--- config.mk ---
export PLATFORM = ihp-sg13g2
export DESIGN_NAME = bcd2bin
export DESIGN_NICKNAME = d
export VERILOG_FILES = /design/src/rtl/bcd2bin.sv
export SDC_FILE = /design/constraint.sdc
export NUM_CORES = 1
export LEC_CHECK = 0
export CAP_MARGIN = 20
export CORE_UTILIZATION = 50
export CTS_BUF_LIST = sg13g2_buf_4
export CTS_CLUSTER_DIAMETER = 200
export DETAILED_ROUTE_END_ITERATION = 6
export DONT_BUFFER_PORTS = 1
export PLACE_DENSITY_LB_ADDON = 0.3
export SLEW_MARGIN = 15
export SYNTH_ARGS = -nofsm -noshare
export SYNTH_HDL_FRONTEND = slang
export SYNTH_SLANG_ARGS = --single-unit
--- constraint.sdc ---
create_clock -name clk -period 1 [get_ports clk]
set_clock_uncertainty 0.05 [all_clocks]
set_input_delay 0 -clock clk [delete_from_list [all_inputs] [get_ports clk]]
set_output_delay 0 -clock clk [all_outputs]
set_load 0.03 [all_outputs]
--- src/rtl/bcd2bin.sv ---
// Purpose: converts four packed BCD digits to a 14-bit binary value by sequential reverse double-dabble.
// Latency: rdy pulses 28 cycles after the accepting start edge (2 cycles for a rejected input with BCD2BIN_ERRCHK_EN).
// Backpressure: start is sampled only while idle; requests during a conversion are dropped, never queued.
module bcd2bin (
   input  logic        clk,
   input  logic        rst,
   input  logic [15:0] bcd,
   input  logic        start,
   output logic [13:0] bin,
   output logic        busy,
   output logic        rdy,
   output logic        err
);

   localparam logic [1:0] IDLE  = 2'd0;
   localparam logic [1:0] SHIFT = 2'd1;
   localparam logic [1:0] ADJ   = 2'd2;
   localparam logic [1:0] DONE  = 2'd3;

   logic [1:0]  state;
   logic [29:0] work;      // {bcd digits [29:14], binary accumulator [13:0]}
   logic [3:0]  cnt;       // shifts completed so far
   logic [29:0] work_shr;
   logic [29:0] work_adj;

   // One right shift moves the lowest BCD bit into the binary accumulator.
   assign work_shr = {1'b0, work[29:1]};

   // Undo the implied doubling: any digit field that reached 8 or more had a borrow from above.
   always_comb begin
      work_adj = work;
      for (int i = 0; i < 4; i++) begin
         if (work[14 + 4*i +: 4] >= 4'd8)
            work_adj[14 + 4*i +: 4] = work[14 + 4*i +: 4] - 4'd3;
      end
   end

`ifdef BCD2BIN_ERRCHK_EN
   logic digit_bad;
   logic bad;

   // Flag any loaded digit outside 0..9; checked on the first SHIFT cycle only.
   always_comb begin
      digit_bad = 1'b0;
      for (int i = 0; i < 4; i++) begin
         if (work[14 + 4*i +: 4] > 4'd9)
            digit_bad = 1'b1;
      end
   end
`else
   assign err = 1'b0;
`endif

   // Control FSM and datapath registers.
   always_ff @(posedge clk) begin
      if (rst) begin
         state <= IDLE;
         work  <= '0;
         cnt   <= '0;
         bin   <= '0;
         busy  <= 1'b0;
         rdy   <= 1'b0;
`ifdef BCD2BIN_ERRCHK_EN
         err   <= 1'b0;
         bad   <= 1'b0;
`endif
      end else begin
         rdy <= 1'b0;
         case (state)
            IDLE: begin
               if (start) begin
                  work  <= {bcd, 14'b0};
                  cnt   <= '0;
                  busy  <= 1'b1;
                  state <= SHIFT;
`ifdef BCD2BIN_ERRCHK_EN
                  bad   <= 1'b0;
`endif
               end
            end
            SHIFT: begin
`ifdef BCD2BIN_ERRCHK_EN
               // An invalid digit bypasses the whole shift/adjust sequence.
               if (cnt == 4'd0 && digit_bad) begin
                  bad   <= 1'b1;
                  state <= DONE;
               end else
`endif
               begin
                  work  <= work_shr;
                  cnt   <= cnt + 4'd1;
                  state <= (cnt == 4'd13) ? DONE : ADJ;
               end
            end
            ADJ: begin
               work  <= work_adj;
               state <= SHIFT;
            end
            DONE: begin
`ifdef BCD2BIN_ERRCHK_EN
               bin   <= bad ? 14'd0 : work[13:0];
               err   <= bad;
               bad   <= 1'b0;
`else
               bin   <= work[13:0];
`endif
               rdy   <= 1'b1;
               busy  <= 1'b0;
               state <= IDLE;
            end
            default: state <= IDLE;
         endcase
      end
   end

endmodule

### Yosys cells after proc, flatten, opt, wreduce, memory -nomap -nowiden

Index checks and enable logic that the tools add are counted.

| storage, ports and cells | value |
|---|---|
| input port bits | 19 |
| register bits after elaboration | 52 |
| logic and storage cells | 54 |
| output and inout port bits | 17 |

| cells by class | value |
|---|---|
| reduce and logical (&&, ||, !) cells | 11 |
| bitwise gates (word level) | 1 |
| magnitude comparators | 4 |
| eq/ne operators | 9 |
| add/subtract/negate cells | 5 |
| mux-type cells | 14 |

Operators with widths:

| kind | number |
|---|---|
| case mux 30 bit (3 select lines) | 1 |
| two-way mux 30 bit | 1 |
| two-way mux 4 bit | 5 |
| >= comparator 4 bit, second input constant | 4 |
| subtractor 4 x 2 -> 4 bit, second input constant | 4 |
| AND reduction 3 bit | 5 |
| != test 2 bit, second input constant | 5 |
| case mux 2 bit (4 select lines) | 1 |
| case mux 4 bit (2 select lines) | 1 |
| adder 4 x 1 -> 4 bit, second input constant | 1 |
| equality test 2 bit, second input constant | 2 |
| equality test 4 bit, second input constant | 1 |
| AND reduction 2 bit | 2 |
| nonzero test 2 bit | 2 |
| two-way mux 1 bit | 3 |
| nonzero test 3 bit | 1 |
| equality test 2 x 1 -> 1 bit, second input constant | 1 |
| zero test 2 bit | 1 |
| two-way mux 2 bit | 1 |
| case mux 1 bit (2 select lines) | 1 |
| NOT 1 bit | 1 |

### Logic depth before layout (Yosys ltp)

Gate-level depths: netlist of the first run.

| logic depth | value |
|---|---|
| word-level depth | 3 |
| mapped depth | 7 |

### Least setup slack after synthesis of the first run

Ideal clock, no wire load.

| timing | value |
|---|---|
| path type | register -> register |
| from | reg state[0] |
| to | reg work[14] |
| cell stages (with the launch flop) | 7 |
| required time | 825 ps |
| setup slack | 57 ps |
| clock period less this slack | 943 ps |
| setup time | 125 ps |
| arrival time | 768 ps |
| cell sequence | dfrbpq_1 buf_8 or2_1 buf_4 a22oi_1 or3_1 a21oi_2 |

| between the ends | value |
|---|---|
| cells in the longest elaborated chain, start to end | 3 |
| elaborated cells on any way between the ends | 8 |

RTL lines:

| element | RTL line | RTL |
|---|---|---|
| from (decl) | 20 | `logic [1:0] state;` |
| from (signal assigned) | 92 | `state <= (cnt == 4'd13) ? DONE : ADJ;` |
| equality test 2 bit (tied with other cells) | 69 | `case (state)` |
| != test 2 bit (no source line) / nonzero test 3 bit (equally long branches) | -- |  |
| AND reduction 3 bit (no source line) | -- |  |
| to (signal assigned) | 72 | `work <= {bcd, 14'b0};` |
| to (signal assigned) | 90 | `work <= work_shr;` |
| to (signal assigned) | 96 | `work <= work_adj;` |
| to (decl) | 21 | `logic [29:0] work;` |

Parallel ways exist; a longest one is shown, timed or not.
A chain may end at the register's enable or synchronous reset.

### Final worst setup path of the first run

| timing | value |
|---|---|
| from | reg state[0] |
| to | reg work[24] |

The elaborated chain is that of the path after synthesis.

==> results of run 1 <==
layout make-up:
| class | count | area [um^2] |
|---|---|---|
| flip-flops and latches | 52 | 2550 |
| tie cells | 53 | 385 |
| multi-input cells | 245 | 2370 |
| repair buffers | 64 | 876 |
| inverters | 10 | 58.1 |
| fillers | 513 | 3560 |
| clock inverters | 4 | 21.8 |
| clock buffers | 9 | 131 |
registers in the layout, indices dropped and copies added, names as in the netlist:
| signal | cells |
|---|---|
| cnt | 4 |
| work | 30 |
| busy | 1 |
| state | 2 |
| rdy | 1 |
| bin | 14 |
metrics by stage:
stage               cells  util [%]  cell area [um^2]  total power (W)  setup slack [ns]
floorplan             381         -              5530          0.00336            0.0570
global placement      410      57.5              5720          0.00346           -0.0175
detailed placement    410      57.5              5720          0.00347           -0.0588
CTS                   429      60.4              6020          0.00430           0.00287
global route          437      64.2              6390          0.00453           -0.0698
finish                437      64.2              6390          0.00438           -0.0114
layout by cell type, fill, tap and decap left out, types with 3 or more instances in the layout:
cell type | synthesis | layout
sg13g2_tiehi | 1 | 52
sg13g2_nand2_1 | 45 | 44
sg13g2_nor2_2 | 0 | 3
sg13g2_mux2_1 | 7 | 7
sg13g2_buf_1 | 10 | 29
sg13g2_dfrbpq_1 | 52 | 50
sg13g2_a22oi_1 | 15 | 15
sg13g2_buf_8 | 4 | 14
sg13g2_a21oi_1 | 36 | 30
sg13g2_buf_2 | 6 | 13
sg13g2_a221oi_1 | 4 | 4
sg13g2_dlygate4sd3_1 | 0 | 5
sg13g2_nand2b_1 | 24 | 24
sg13g2_nand3b_1 | 3 | 3
sg13g2_and2_1 | 12 | 11
sg13g2_nand3_1 | 17 | 17
sg13g2_a21o_1 | 15 | 15
sg13g2_nand4_1 | 5 | 5
sg13g2_o21ai_1 | 16 | 16
sg13g2_buf_4 | 1 | 9
sg13g2_nor2b_2 | 1 | 3
sg13g2_nor2b_1 | 8 | 6
sg13g2_buf_16 | 0 | 3
sg13g2_inv_1 | 10 | 12
sg13g2_a21oi_2 | 2 | 8
sg13g2_nor2_1 | 26 | 23
repair_timing:
action                                 4_1_cts  5_1_grt
endpoints found under the hold margin       44       39
setup buffers                                2        7
hold buffers                                 4        1
setup endpoints to repair                   37       45
pin swaps                                    2       34
resized for setup                           12       43
critical path, stage by stage, from the launching register on:
cell             delay, ns
sg13g2_dfrbpq_2       0.23
sg13g2_buf_2          0.10
sg13g2_buf_8          0.08
sg13g2_mux2_1         0.11
sg13g2_a21o_1         0.13
sg13g2_o21ai_1        0.11
sg13g2_a21oi_1        0.08
where the power goes:
part / switching (W) / internal, W
Sequential: 0.0000804 / 0.00292
Combinational: 0.000277 / 0.000299
Clock: 0.000461 / 0.000344
Total: 0.000818 / 0.00356
cells by family (layout without fill, tap and decap cells):
logic type / Yosys count / in the layout / share of synthesized area (%)
AO/OA/AOI/OAI: 88 / 88 / 17.7
buffers and inverters: 31 / 87 / 5.63
AND/OR/NAND/NOR: 150 / 150 / 24.6
multiplexers: 7 / 7 / 2.46
flip-flops: 52 / 52 / 49.4
other: 2 / 53 / 0.281
layer usage:
layer | track usage (%) | up-vias
Metal3 | 10.7 | 64
Metal1 | - | 1324
Metal5 | 0 | -
Metal2 | 18.9 | 1122
Metal4 | 0.0507 | 0
worst min-delay path by stage:
stage,start,to,slack (ns),depth (start not counted)
floorplan,bcd[15],work[29],0.07,2
global placement,rst,work[14],0.02,1
detailed placement,rst,work[14],0.02,1
CTS,rst,work[14],-0.24,1
global route,rst,work[14],-0.26,1
finish,rst,work[19],-0.24,1
==> reports/qor.json, run 1 <==
{
  "sta": {
    "hold_ws_ns": -0.241,
    "final_hold_viol_count": 42,
    "setup_viol": 3,
    "slew-limit-headroom_pct": 91.4,
    "setup-tns-final_ns": -0.0281,
    "max_slew.worst_pin.slew_ns": 0.215,
    "fmaxAchievable_mhz": 989,
    "final_worst_path_period_need_ns": 1.01,
    "number_of_max_fanout_violations_in_the_final_report": 0,
    "finalMaxSlewViolations": 0,
    "final.period_utilization_pct": 101,
    "grt_setup_unrepaired": "true",
    "setup_slack_of_the_critical_path_after_layout_ns": -0.0114
  },
  "routing": {
    "detailroute.wirelength.metal3_um": 4000,
    "detail_route.wl_per_cell_um": 22.2,
    "dr_wl_metal4_um": 308,
    "firstDrtPassIters": 4,
    "total_number_of_vias": 2510,
    "remaining_drc_errors": 0,
    "routedLengthmetal2_um": 5410,
    "routed_via_density": 5.74,
    "antenna_left": 0,
    "top_signal_layer_used": "Metal4",
    "dr.first_iter.drc_count": 202,
    "overall_routed_net_length_um": 9720
  },
  "synthesis": {
    "synth-main-ff-cell": "sg13g2_dfrbpq_1",
    "netlist_top_cells_area": "sg13g2_dfrbpq_1, sg13g2_a21oi_1, sg13g2_nand2_1, sg13g2_nand2b_1, sg13g2_a21o_1",
    "yosys.cell_count.top_type": "sg13g2_dfrbpq_1",
    "synth-seq-cells": 52,
    "yosys.cell_types.count": 29,
    "synth_common_cells": "sg13g2_dfrbpq_1, sg13g2_nand2_1, sg13g2_a21oi_1",
    "synth_sequential_area_ratio_pct": 49.4,
    "syn_area_per_cell_um2": 15.6,
    "yosysWarningCount": 1,
    "synth_top_cell_area_share_pct": 49.4,
    "synth_top_area_cell": "sg13g2_dfrbpq_1",
    "syn_inst": 330,
    "mappedNetlistArea_mm2": 0.00516
  },
  "cells_and_area": {
    "num-nets-final": 454,
    "drive_gt1_share_pct": 14.4,
    "diodes": 0,
    "area_delta_synth_final_pct": 24.0
  },
  "critical_path": {
    "r2r-start": "state[0]",
    "setup.worst_path.end": "work[24]",
    "worst_ep_required_time_ns": 1.07,
    "worstPathArrival_ns": 1.08,
    "worst_setup_path_start_kind": "register",
    "worst_r2r_endpoint": "work[24]",
    "ff2ff_path_depth": 6,
    "timing.critical_path.from": "state[0]",
    "worst-setup-path-type": "reg -> reg",
    "reg2reg_setup_slack_ns": -0.01,
    "endpoint_kind": "register",
    "path_max_fanout": 6
  },
  "pwr": {
    "ir_drop_v": 0.0150,
    "power-per-cell-area_mw_per_mm2": 685,
    "power.static_leakage_nw": 258
  },
  "floorplanning": {
    "ios": 36,
    "starting_density_of_the_core_pct": 51.8,
    "die_height_um": 137,
    "core_region_area_mm2": 0.00995,
    "nWellTaps": 0,
    "fp.dieW_um": 137,
    "die-area_mm2": 0.0187,
    "fp-row-count": 26
  },
  "min_path": {
    "timing.hold.worst.class": "in -> reg"
  },
  "status": {
    "failing_checks": "negative hold slack, negative setup slack",
    "outcome": "complete, but fails checks"
  },
  "clock_network": {
    "clock-root-buffer": "sg13g2_buf_4",
    "clk_pin_slew_worst_paths_ns": 0.06,
    "buffer_depth_of_the_longest_clock_path": 2,
    "clk_latency_ns": 0.24,
    "numCtsBuffers": 9,
    "cts_htree_levels": 3,
    "numClockSinks": 52,
    "tritoncts": "built"
  },
  "grt": {
    "grt_overflow_total": 0,
    "grt_antenna_before_repair": 0,
    "grt_pass1_vias": 2495,
    "grtUsageTotal_pct": 7.17,
    "grt_first_pass_wirelength_um": 15100,
    "grt_max_degree": 40
  },
  "job": {
    "drv.max_cap_violation_count": 0
  },
  "placed_design": {
    "hpwl_um": 7020,
    "finalWeightedCongestion": 0.456,
    "port-buffer-count": 0
  }
}
Note: power is estimated with default switching activity, not from simulation.
==> inputs of run 2 (changes only) <==
Clock period 1 ns to 1.1 ns, I/O delays scaled along.
==> run 2 against run 1 <==
Net effect:
- the run ends with negative hold slack unresolved
- clock power down 8.9%
- sequential share of layout area up 2.8 points
- combinational power down 24%
- die area unchanged
- global-route usage down 0.089 points
- sequential power down 9.3%
- register-to-register slack better by 0.07 ns
- sequential cell count unchanged
- critical path depth unchanged
- critical endpoint unchanged
- largest cell class unchanged
- highest routed layer unchanged
==> reports/qor.json, run 2 (same netlist as run 1, synthesis figures left out) <==
{
  "status": {
    "outcome": "complete, but fails checks",
    "failing_checks": "negative hold slack"
  },
  "routing": {
    "remaining_drc_errors": {"value": 0, "change": "unchanged"},
    "total_number_of_vias": {"value": 2417, "change": "-3.7%"},
    "routed_via_density": {"value": 5.78, "change": "+0.67%"},
    "detail_route.wl_per_cell": {"value": 21.9, "unit": "um", "change": "-1.8%"},
    "dr.first_iter.drc_count": {"value": 161, "change": "-20%"},
    "firstDrtPassIters": {"value": 4, "change": "unchanged"},
    "overall_routed_net_length": {"value": 9140, "unit": "um", "change": "-6.0%"},
    "antenna_left": {"value": 0, "change": "unchanged"}
  },
  "critical_path": {
    "endpoint_kind": "register",
    "timing.critical_path.from": "state[0]",
    "r2r-start": "state[0]",
    "worst_ep_required_time": {"value": 1.17, "unit": "ns", "change": "+0.10 ns"},
    "path_max_fanout": {"value": 7, "change": "+1"},
    "setup.worst_path.end": "work[24]",
    "reg2reg_setup_slack": {"value": 0.05, "unit": "ns", "change": "+0.07 ns"},
    "worst_r2r_endpoint": "work[24]",
    "worst_setup_path_start_kind": "register",
    "ff2ff_path_depth": {"value": 6, "change": "unchanged"},
    "worst-setup-path-type": "reg -> reg",
    "worstPathArrival": {"value": 1.12, "unit": "ns", "change": "+0.04 ns"}
  },
  "floorplanning": {
    "core_region_area": {"value": 0.00995, "unit": "mm^2", "change": "unchanged"},
    "die-area": {"value": 0.0187, "unit": "mm^2", "change": "unchanged"},
    "starting_density_of_the_core": {"value": 51.8, "unit": "%", "change": "unchanged"},
    "nWellTaps": {"value": 0, "change": "unchanged"},
    "ios": {"value": 36, "change": "unchanged"},
    "fp.dieW": {"value": 137, "unit": "um", "change": "unchanged"},
    "die_height": {"value": 137, "unit": "um", "change": "unchanged"},
    "fp-row-count": {"value": 26, "change": "unchanged"}
  },
  "cells_and_area": {
    "area_delta_synth_final_pct": 15.8,
    "max_flop_register": "work",
    "most-common-layout-cells": "sg13g2_tiehi, sg13g2_dfrbpq_1, sg13g2_nand2_1",
    "regArea": {"value": 0.00255, "unit": "mm^2", "change": "unchanged"},
    "final_common_cell": "sg13g2_tiehi",
    "final_cell_area": {"value": 0.00597, "unit": "mm^2", "change": "-6.6%"},
    "multiInputGateArea": {"value": 0.00234, "unit": "mm^2", "change": "-1.5%"},
    "num-nets-final": {"value": 435, "change": "-4.2%"},
    "layout_top_registers": "work: 30 flops, bin: 14 flops, cnt: 4 flops",
    "largest_reg_flops": {"value": 30, "change": "unchanged"},
    "drive_gt1_share": {"value": 10.0, "unit": "%", "change": "-4.4 points"},
    "diodes": {"value": 0, "change": "unchanged"},
    "n_fill_cell": {"value": 542, "change": "+5.7%"},
    "final_core_utilization": {"value": 60.0, "unit": "%", "change": "-4.2 points"}
  },
  "clock_network": {
    "numCtsBuffers": {"value": 9, "change": "unchanged"},
    "hold_buffers": {"value": 5, "change": "+1"},
    "clk_pin_slew_worst_paths": {"value": 0.06, "unit": "ns", "change": "about the same"},
    "buffer_depth_of_the_longest_clock_path": {"value": 2, "change": "unchanged"},
    "cts_htree_levels": {"value": 3, "change": "unchanged"},
    "tritoncts": "built",
    "numClockSinks": {"value": 52, "change": "unchanged"},
    "clock-root-buffer": "sg13g2_buf_4",
    "clk_latency": {"value": 0.23, "unit": "ns", "change": "about the same"}
  },
  "placed_design": {
    "port-buffer-count": {"value": 0, "change": "unchanged"},
    "dpl_cell_area": {"value": 0.00565, "unit": "mm^2", "change": "-1.3%"},
    "finalWeightedCongestion": {"value": 0.458, "change": "+0.31%"},
    "hpwl": {"value": 6750, "unit": "um", "change": "-3.8%"}
  },
  "grt": {
    "grt_max_degree": {"value": 40, "change": "unchanged"},
    "grt_antenna_before_repair": {"value": 0, "change": "unchanged"},
    "grt_pass1_vias": {"value": 2447, "change": "-1.9%"},
    "grt_first_pass_wirelength": {"value": 14900, "unit": "um", "change": "-1.8%"},
    "grt_overflow_total": {"value": 0, "change": "unchanged"},
    "grtUsageTotal": {"value": 7.08, "unit": "%", "change": "-0.089 points"}
  },
  "job": {
    "drv.max_cap_violation_count": {"value": 0, "change": "unchanged"}
  },
  "sta": {
    "final_hold_viol_count": {"value": 39, "change": "-7.1%"},
    "number_of_max_fanout_violations_in_the_final_report": {"value": 0, "change": "unchanged"},
    "setup_viol": {"value": 0, "change": "-3"},
    "max_slew.worst_pin.slew": {"value": 0.233, "unit": "ns", "change": "+0.0181 ns"},
    "fmaxAchievable": {"value": 956, "unit": "MHz", "change": "-3.3%"},
    "hold_ws": {"value": -0.238, "unit": "ns", "change": "+0.00246 ns"},
    "finalMaxSlewViolations": {"value": 0, "change": "unchanged"},
    "slew-limit-headroom": {"value": 90.7, "unit": "%", "change": "-0.72 points"},
    "final_worst_path_period_need": {"value": 1.05, "unit": "ns", "change": "+0.0343 ns"},
    "final.period_utilization": {"value": 95.1, "unit": "%", "change": "-6.1 points"}
  },
  "min_path": {
    "timing.hold.worst.class": "in -> reg",
    "hold_path_start": "rst"
  },
  "pwr": {
    "power-per-cell-area": {"value": 651, "unit": "mW/mm^2", "change": "-4.9%"},
    "ir_drop": {"value": 0.00612, "unit": "V", "change": "-59%"},
    "power.static_leakage": {"value": 272, "unit": "nW", "change": "+5.4%"}
  }
}
run 2: cell types whose count changed in the layout (fill, tap and decap cells not counted), sizes merged:
cell	delta
buf	-19
run 2: final cells by class:
cell class                      instances  area share [%]
Timing Repair Buffer                   45            8.29
Clock buffer                            9            2.19
Clock inverter                          4           0.365
Tie cell                               53            6.44
Inverter                               10           0.911
Sequential cell                        52            42.7
Multi-Input combinational cell        245            39.1
run 2: worst min-delay path by stage:
stage,to,slack [ns],cells after the start
after global placement,work[14],0.02,1
after floorplan,work[29],0.07,2
after CTS,work[14],-0.24,1
final,work[14],-0.24,1
after global routing,work[14],-0.24,1
after detailed placement,work[14],0.02,1
run 2: what timing repair did:
| item | 4_1_cts | 5_1_grt |
|---|---|---|
| setup buffers | 0 | 0 |
| endpoints found under the setup margin | 38 | 37 |
| resized for setup | 5 | 16 |
| endpoints found under the hold margin | 44 | 39 |
| pin swaps | 0 | 3 |
run 2: power breakdown:
group	total, W	switching [W]	internal (W)
combinational	0.000439	0.000230	0.000209
clock	0.000734	0.000421	0.000313
sequential	0.00272	0.0000668	0.00265
run 2: per-stage QoR:
| step | setup slack (ns) | std cells | setup TNS (ns) | power (W) |
|---|---|---|---|---|
| after global routing | -0.0299 | 418 | -0.0387 | 0.00404 |
| after floorplan | 0.157 | 381 | 0 | 0.00306 |
| after CTS | 0.00757 | 418 | 0 | 0.00389 |
| final | 0.0543 | 418 | 0 | 0.00389 |
| after global placement | -0.00417 | 399 | -0.0188 | 0.00313 |
| after detailed placement | -0.0985 | 400 | -1.79 | 0.00314 |
run 2: per-layer routing:
metal / up-vias / share of wire (%) / wire, um / track usage [%]
Metal1: 1291 / - / - / -
Metal2: 1072 / 55 / 5010 / 18.6
Metal3: 54 / 42 / 3860 / 10.6
Metal4: 0 / 3.0 / 272 / 0
Metal5: - / 0 / 0 / 0
run 2: critical path: stages (launching register included):
cell             delay, ns
sg13g2_dfrbpq_2       0.21
sg13g2_buf_8          0.08
sg13g2_buf_1          0.12
sg13g2_mux2_1         0.15
sg13g2_a21o_1         0.14
sg13g2_o21ai_1        0.11
sg13g2_a21oi_1        0.08
==> inputs of run 3 (changes only) <==
Clock period 1.1 ns to 1.03 ns, I/O delays scaled along.
==> run 3 against run 2 <==
Net effect:
- the flow still finishes with violations (negative hold slack)
- clock-buffer cell count unchanged
- highest routed layer is now Metal5
- total power is 7.0% higher
- via count grew 1.4%
==> reports/qor.json, run 3 (same netlist as run 1, synthesis figures left out) <==
{
  "job": {
    "drv.max_cap_violation_count": {"value": 0, "change": "unchanged"}
  },
  "critical_path": {
    "worstPathArrival": {"value": 1.05, "unit": "ns", "change": "-0.07 ns"},
    "worstPathCellList": "buf_8 > buf_4 > nor2b_1 > a221oi_1 > nand3b_1 > a21oi_1",
    "worst_setup_path_start_kind": "register",
    "ff2ff_path_depth": {"value": 6, "change": "unchanged"},
    "worst-setup-path-type": "reg -> reg",
    "critPathMaxStageDelay": {"value": 0.22, "unit": "ns", "change": "about the same"},
    "cp_slowest_cell": "sg13g2_dfrbpq_2",
    "endpoint_kind": "register",
    "worst_ep_required_time": {"value": 1.10, "unit": "ns", "change": "-0.07 ns"},
    "r2r-start": "state[1]",
    "path_max_fanout": {"value": 7, "change": "unchanged"},
    "timing.critical_path.from": "state[1]"
  },
  "sta": {
    "final_worst_path_period_need": {"value": 0.985, "unit": "ns", "change": "-0.0611 ns"},
    "number_of_max_fanout_violations_in_the_final_report": {"value": 0, "change": "unchanged"},
    "grt_setup_unrepaired": "false",
    "setup_viol": {"value": 0, "change": "unchanged"},
    "slew-limit-headroom": {"value": 92.6, "unit": "%", "change": "+1.9 points"},
    "setup_slack_of_the_critical_path_after_layout": {"value": 0.0455, "unit": "ns", "change": "-0.00888 ns"},
    "fmaxAchievable": {"value": 1020, "unit": "MHz", "change": "+6.2%"},
    "finalMaxSlewViolations": {"value": 0, "change": "unchanged"},
    "hold_ws": {"value": -0.241, "unit": "ns", "change": "-0.00247 ns"},
    "setup-tns-final": {"value": 0, "unit": "ns", "change": "unchanged"},
    "max_slew.worst_pin.slew": {"value": 0.184, "unit": "ns", "change": "-0.0486 ns"},
    "final_hold_viol_count": {"value": 43, "change": "+10%"},
    "final.period_utilization": {"value": 95.6, "unit": "%", "change": "+0.53 points"}
  },
  "floorplanning": {
    "nWellTaps": {"value": 0, "change": "unchanged"},
    "core_region_area": {"value": 0.00995, "unit": "mm^2", "change": "unchanged"},
    "fp-row-count": {"value": 26, "change": "unchanged"},
    "ios": {"value": 36, "change": "unchanged"},
    "die_height": {"value": 137, "unit": "um", "change": "unchanged"},
    "die-area": {"value": 0.0187, "unit": "mm^2", "change": "unchanged"},
    "starting_density_of_the_core": {"value": 51.8, "unit": "%", "change": "unchanged"},
    "fp.dieW": {"value": 137, "unit": "um", "change": "unchanged"}
  },
  "placed_design": {
    "preCtsSetupSlack": {"value": -0.0637, "unit": "ns", "change": "+0.0349 ns"},
    "port-buffer-count": {"value": 0, "change": "unchanged"},
    "finalWeightedCongestion": {"value": 0.459, "change": "+0.24%"},
    "hpwl": {"value": 7140, "unit": "um", "change": "+5.7%"}
  },
  "min_path": {
    "worst_hold_path.num_cells": {"value": 1, "change": "unchanged"},
    "hold_path_start": "rst",
    "timing.hold.worst.class": "in -> reg"
  },
  "grt": {
    "grtUsageTotal": {"value": 7.26, "unit": "%", "change": "+0.18 points"},
    "grt_antenna_before_repair": {"value": 0, "change": "unchanged"},
    "grt_max_degree": {"value": 40, "change": "unchanged"},
    "grt_pass1_vias": {"value": 2466, "change": "+0.78%"},
    "grt_overflow_total": {"value": 0, "change": "unchanged"},
    "grt_first_pass_wirelength": {"value": 15100, "unit": "um", "change": "+1.7%"}
  },
  "routing": {
    "remaining_drc_errors": {"value": 0, "change": "unchanged"},
    "total_number_of_vias": {"value": 2450, "change": "+1.4%"},
    "firstDrtPassIters": {"value": 4, "change": "unchanged"},
    "detailroute.wirelength.metal3": {"value": 3920, "unit": "um", "change": "+1.7%"},
    "dr.first_iter.drc_count": {"value": 131, "change": "-19%"},
    "routed_via_density": {"value": 5.79, "change": "+0.17%"},
    "antenna_left": {"value": 0, "change": "unchanged"},
    "dr_wl_metal4": {"value": 403, "unit": "um", "change": "+48%"},
    "routedLengthmetal2": {"value": 5120, "unit": "um", "change": "+2.2%"},
    "detail_route.wl_per_cell": {"value": 22.3, "unit": "um", "change": "+2.2%"},
    "overall_routed_net_length": {"value": 9450, "unit": "um", "change": "+3.4%"}
  },
  "pwr": {
    "power.static_leakage": {"value": 274, "unit": "nW", "change": "+0.65%"},
    "ir_drop": {"value": 0.00475, "unit": "V", "change": "-22%"},
    "power-per-cell-area": {"value": 687, "unit": "mW/mm^2", "change": "+5.5%"}
  },
  "clock_network": {
    "cts_htree_levels": {"value": 3, "change": "unchanged"},
    "clk_pin_slew_worst_paths": {"value": 0.05, "unit": "ns", "change": "about the same"},
    "numClockSinks": {"value": 52, "change": "unchanged"},
    "numCtsBuffers": {"value": 9, "change": "unchanged"},
    "clock-root-buffer": "sg13g2_buf_4",
    "tritoncts": "built",
    "buffer_depth_of_the_longest_clock_path": {"value": 2, "change": "unchanged"},
    "clk_latency": {"value": 0.24, "unit": "ns", "change": "about the same"}
  },
  "cells_and_area": {
    "layout_top_registers": "work: 30 flops, bin: 14 flops, cnt: 4 flops",
    "largest_reg_flops": {"value": 30, "change": "unchanged"},
    "drive_gt1_share": {"value": 11.1, "unit": "%", "change": "+1.1 points"},
    "final_common_cell": "sg13g2_tiehi",
    "num-nets-final": {"value": 440, "change": "+1.1%"},
    "n_fill_cell": {"value": 519, "change": "-4.2%"},
    "most-common-layout-cells": "sg13g2_tiehi, sg13g2_dfrbpq_1, sg13g2_nand2_1",
    "area_delta_synth_final_pct": 17.4,
    "diodes": {"value": 0, "change": "unchanged"},
    "max_flop_register": "work"
  },
  "status": {
    "outcome": "complete, but fails checks",
    "failing_checks": "negative hold slack"
  }
}
-- run 3: stage by stage --
step / std cells / util [%] / cell area (um^2) / total power, W / hold slack [ns]
after detailed placement: 403 / 57.3 / 5710 / 0.00337 / 0.0260
final: 423 / 60.8 / 6050 / 0.00416 / -0.241
after global placement: 403 / 57.3 / 5710 / 0.00336 / 0.0231
after floorplan: 381 / - / 5530 / 0.00326 / 0.0705
after global routing: 423 / 60.8 / 6050 / 0.00432 / -0.252
after CTS: 421 / 59.8 / 5960 / 0.00415 / -0.233
-- run 3: worst max-delay path: cells and delay by family (launching register included) --
kind / cells / cell delay [ns]
DFF: 1 / 0.22
and+or+nand+nor: 2 / 0.24
AOI/OAI and AO/OA: 2 / 0.15
buffers and inverters: 2 / 0.20
-- run 3: power by group --
group | switching (W) | internal [W]
logic | 0.000250 | 0.000237
registers | 0.0000716 | 0.00283
clock network | 0.000438 | 0.000334
-- run 3: path summary, 6_finish.rpt --
kind                            endpoint  slack [ns]
worst max-delay path            work[23]        0.05
worst min-delay path            work[14]       -0.24
worst max register to register  work[23]        0.05
worst min register to register    bin[0]        0.25
-- run 3: timing repair --
item | in CTS | in global routing
endpoints found under the hold margin | 47 | 44
pin swaps | 0 | 7
gates cloned | 0 | 0
setup endpoints to repair | 23 | 42
gates resized for setup | 5 | 17
setup buffers | 0 | 1
hold buffers | 5 | 1
-- run 3: layout make-up --
type / count / area [um^2] / area share [%]
Clock buffer: 9 / 131 / 2.16
Clock inverter: 4 / 21.8 / 0.360
Inverter: 10 / 56.2 / 0.929
Multi-Input combinational cell: 245 / 2330 / 38.5
Sequential cell: 52 / 2550 / 42.1
Tie cell: 53 / 385 / 6.35
Timing Repair Buffer: 50 / 581 / 9.59
-- run 3: routing by layer --
metal / part of all wire [%] / vias up / global-route usage (%)
Metal5: 0.021 / - / 0
Metal4: 4.3 / 2 / 0.431
Metal3: 41 / 74 / 10.7
Metal2: 54 / 1075 / 18.9
Metal1: - / 1299 / -
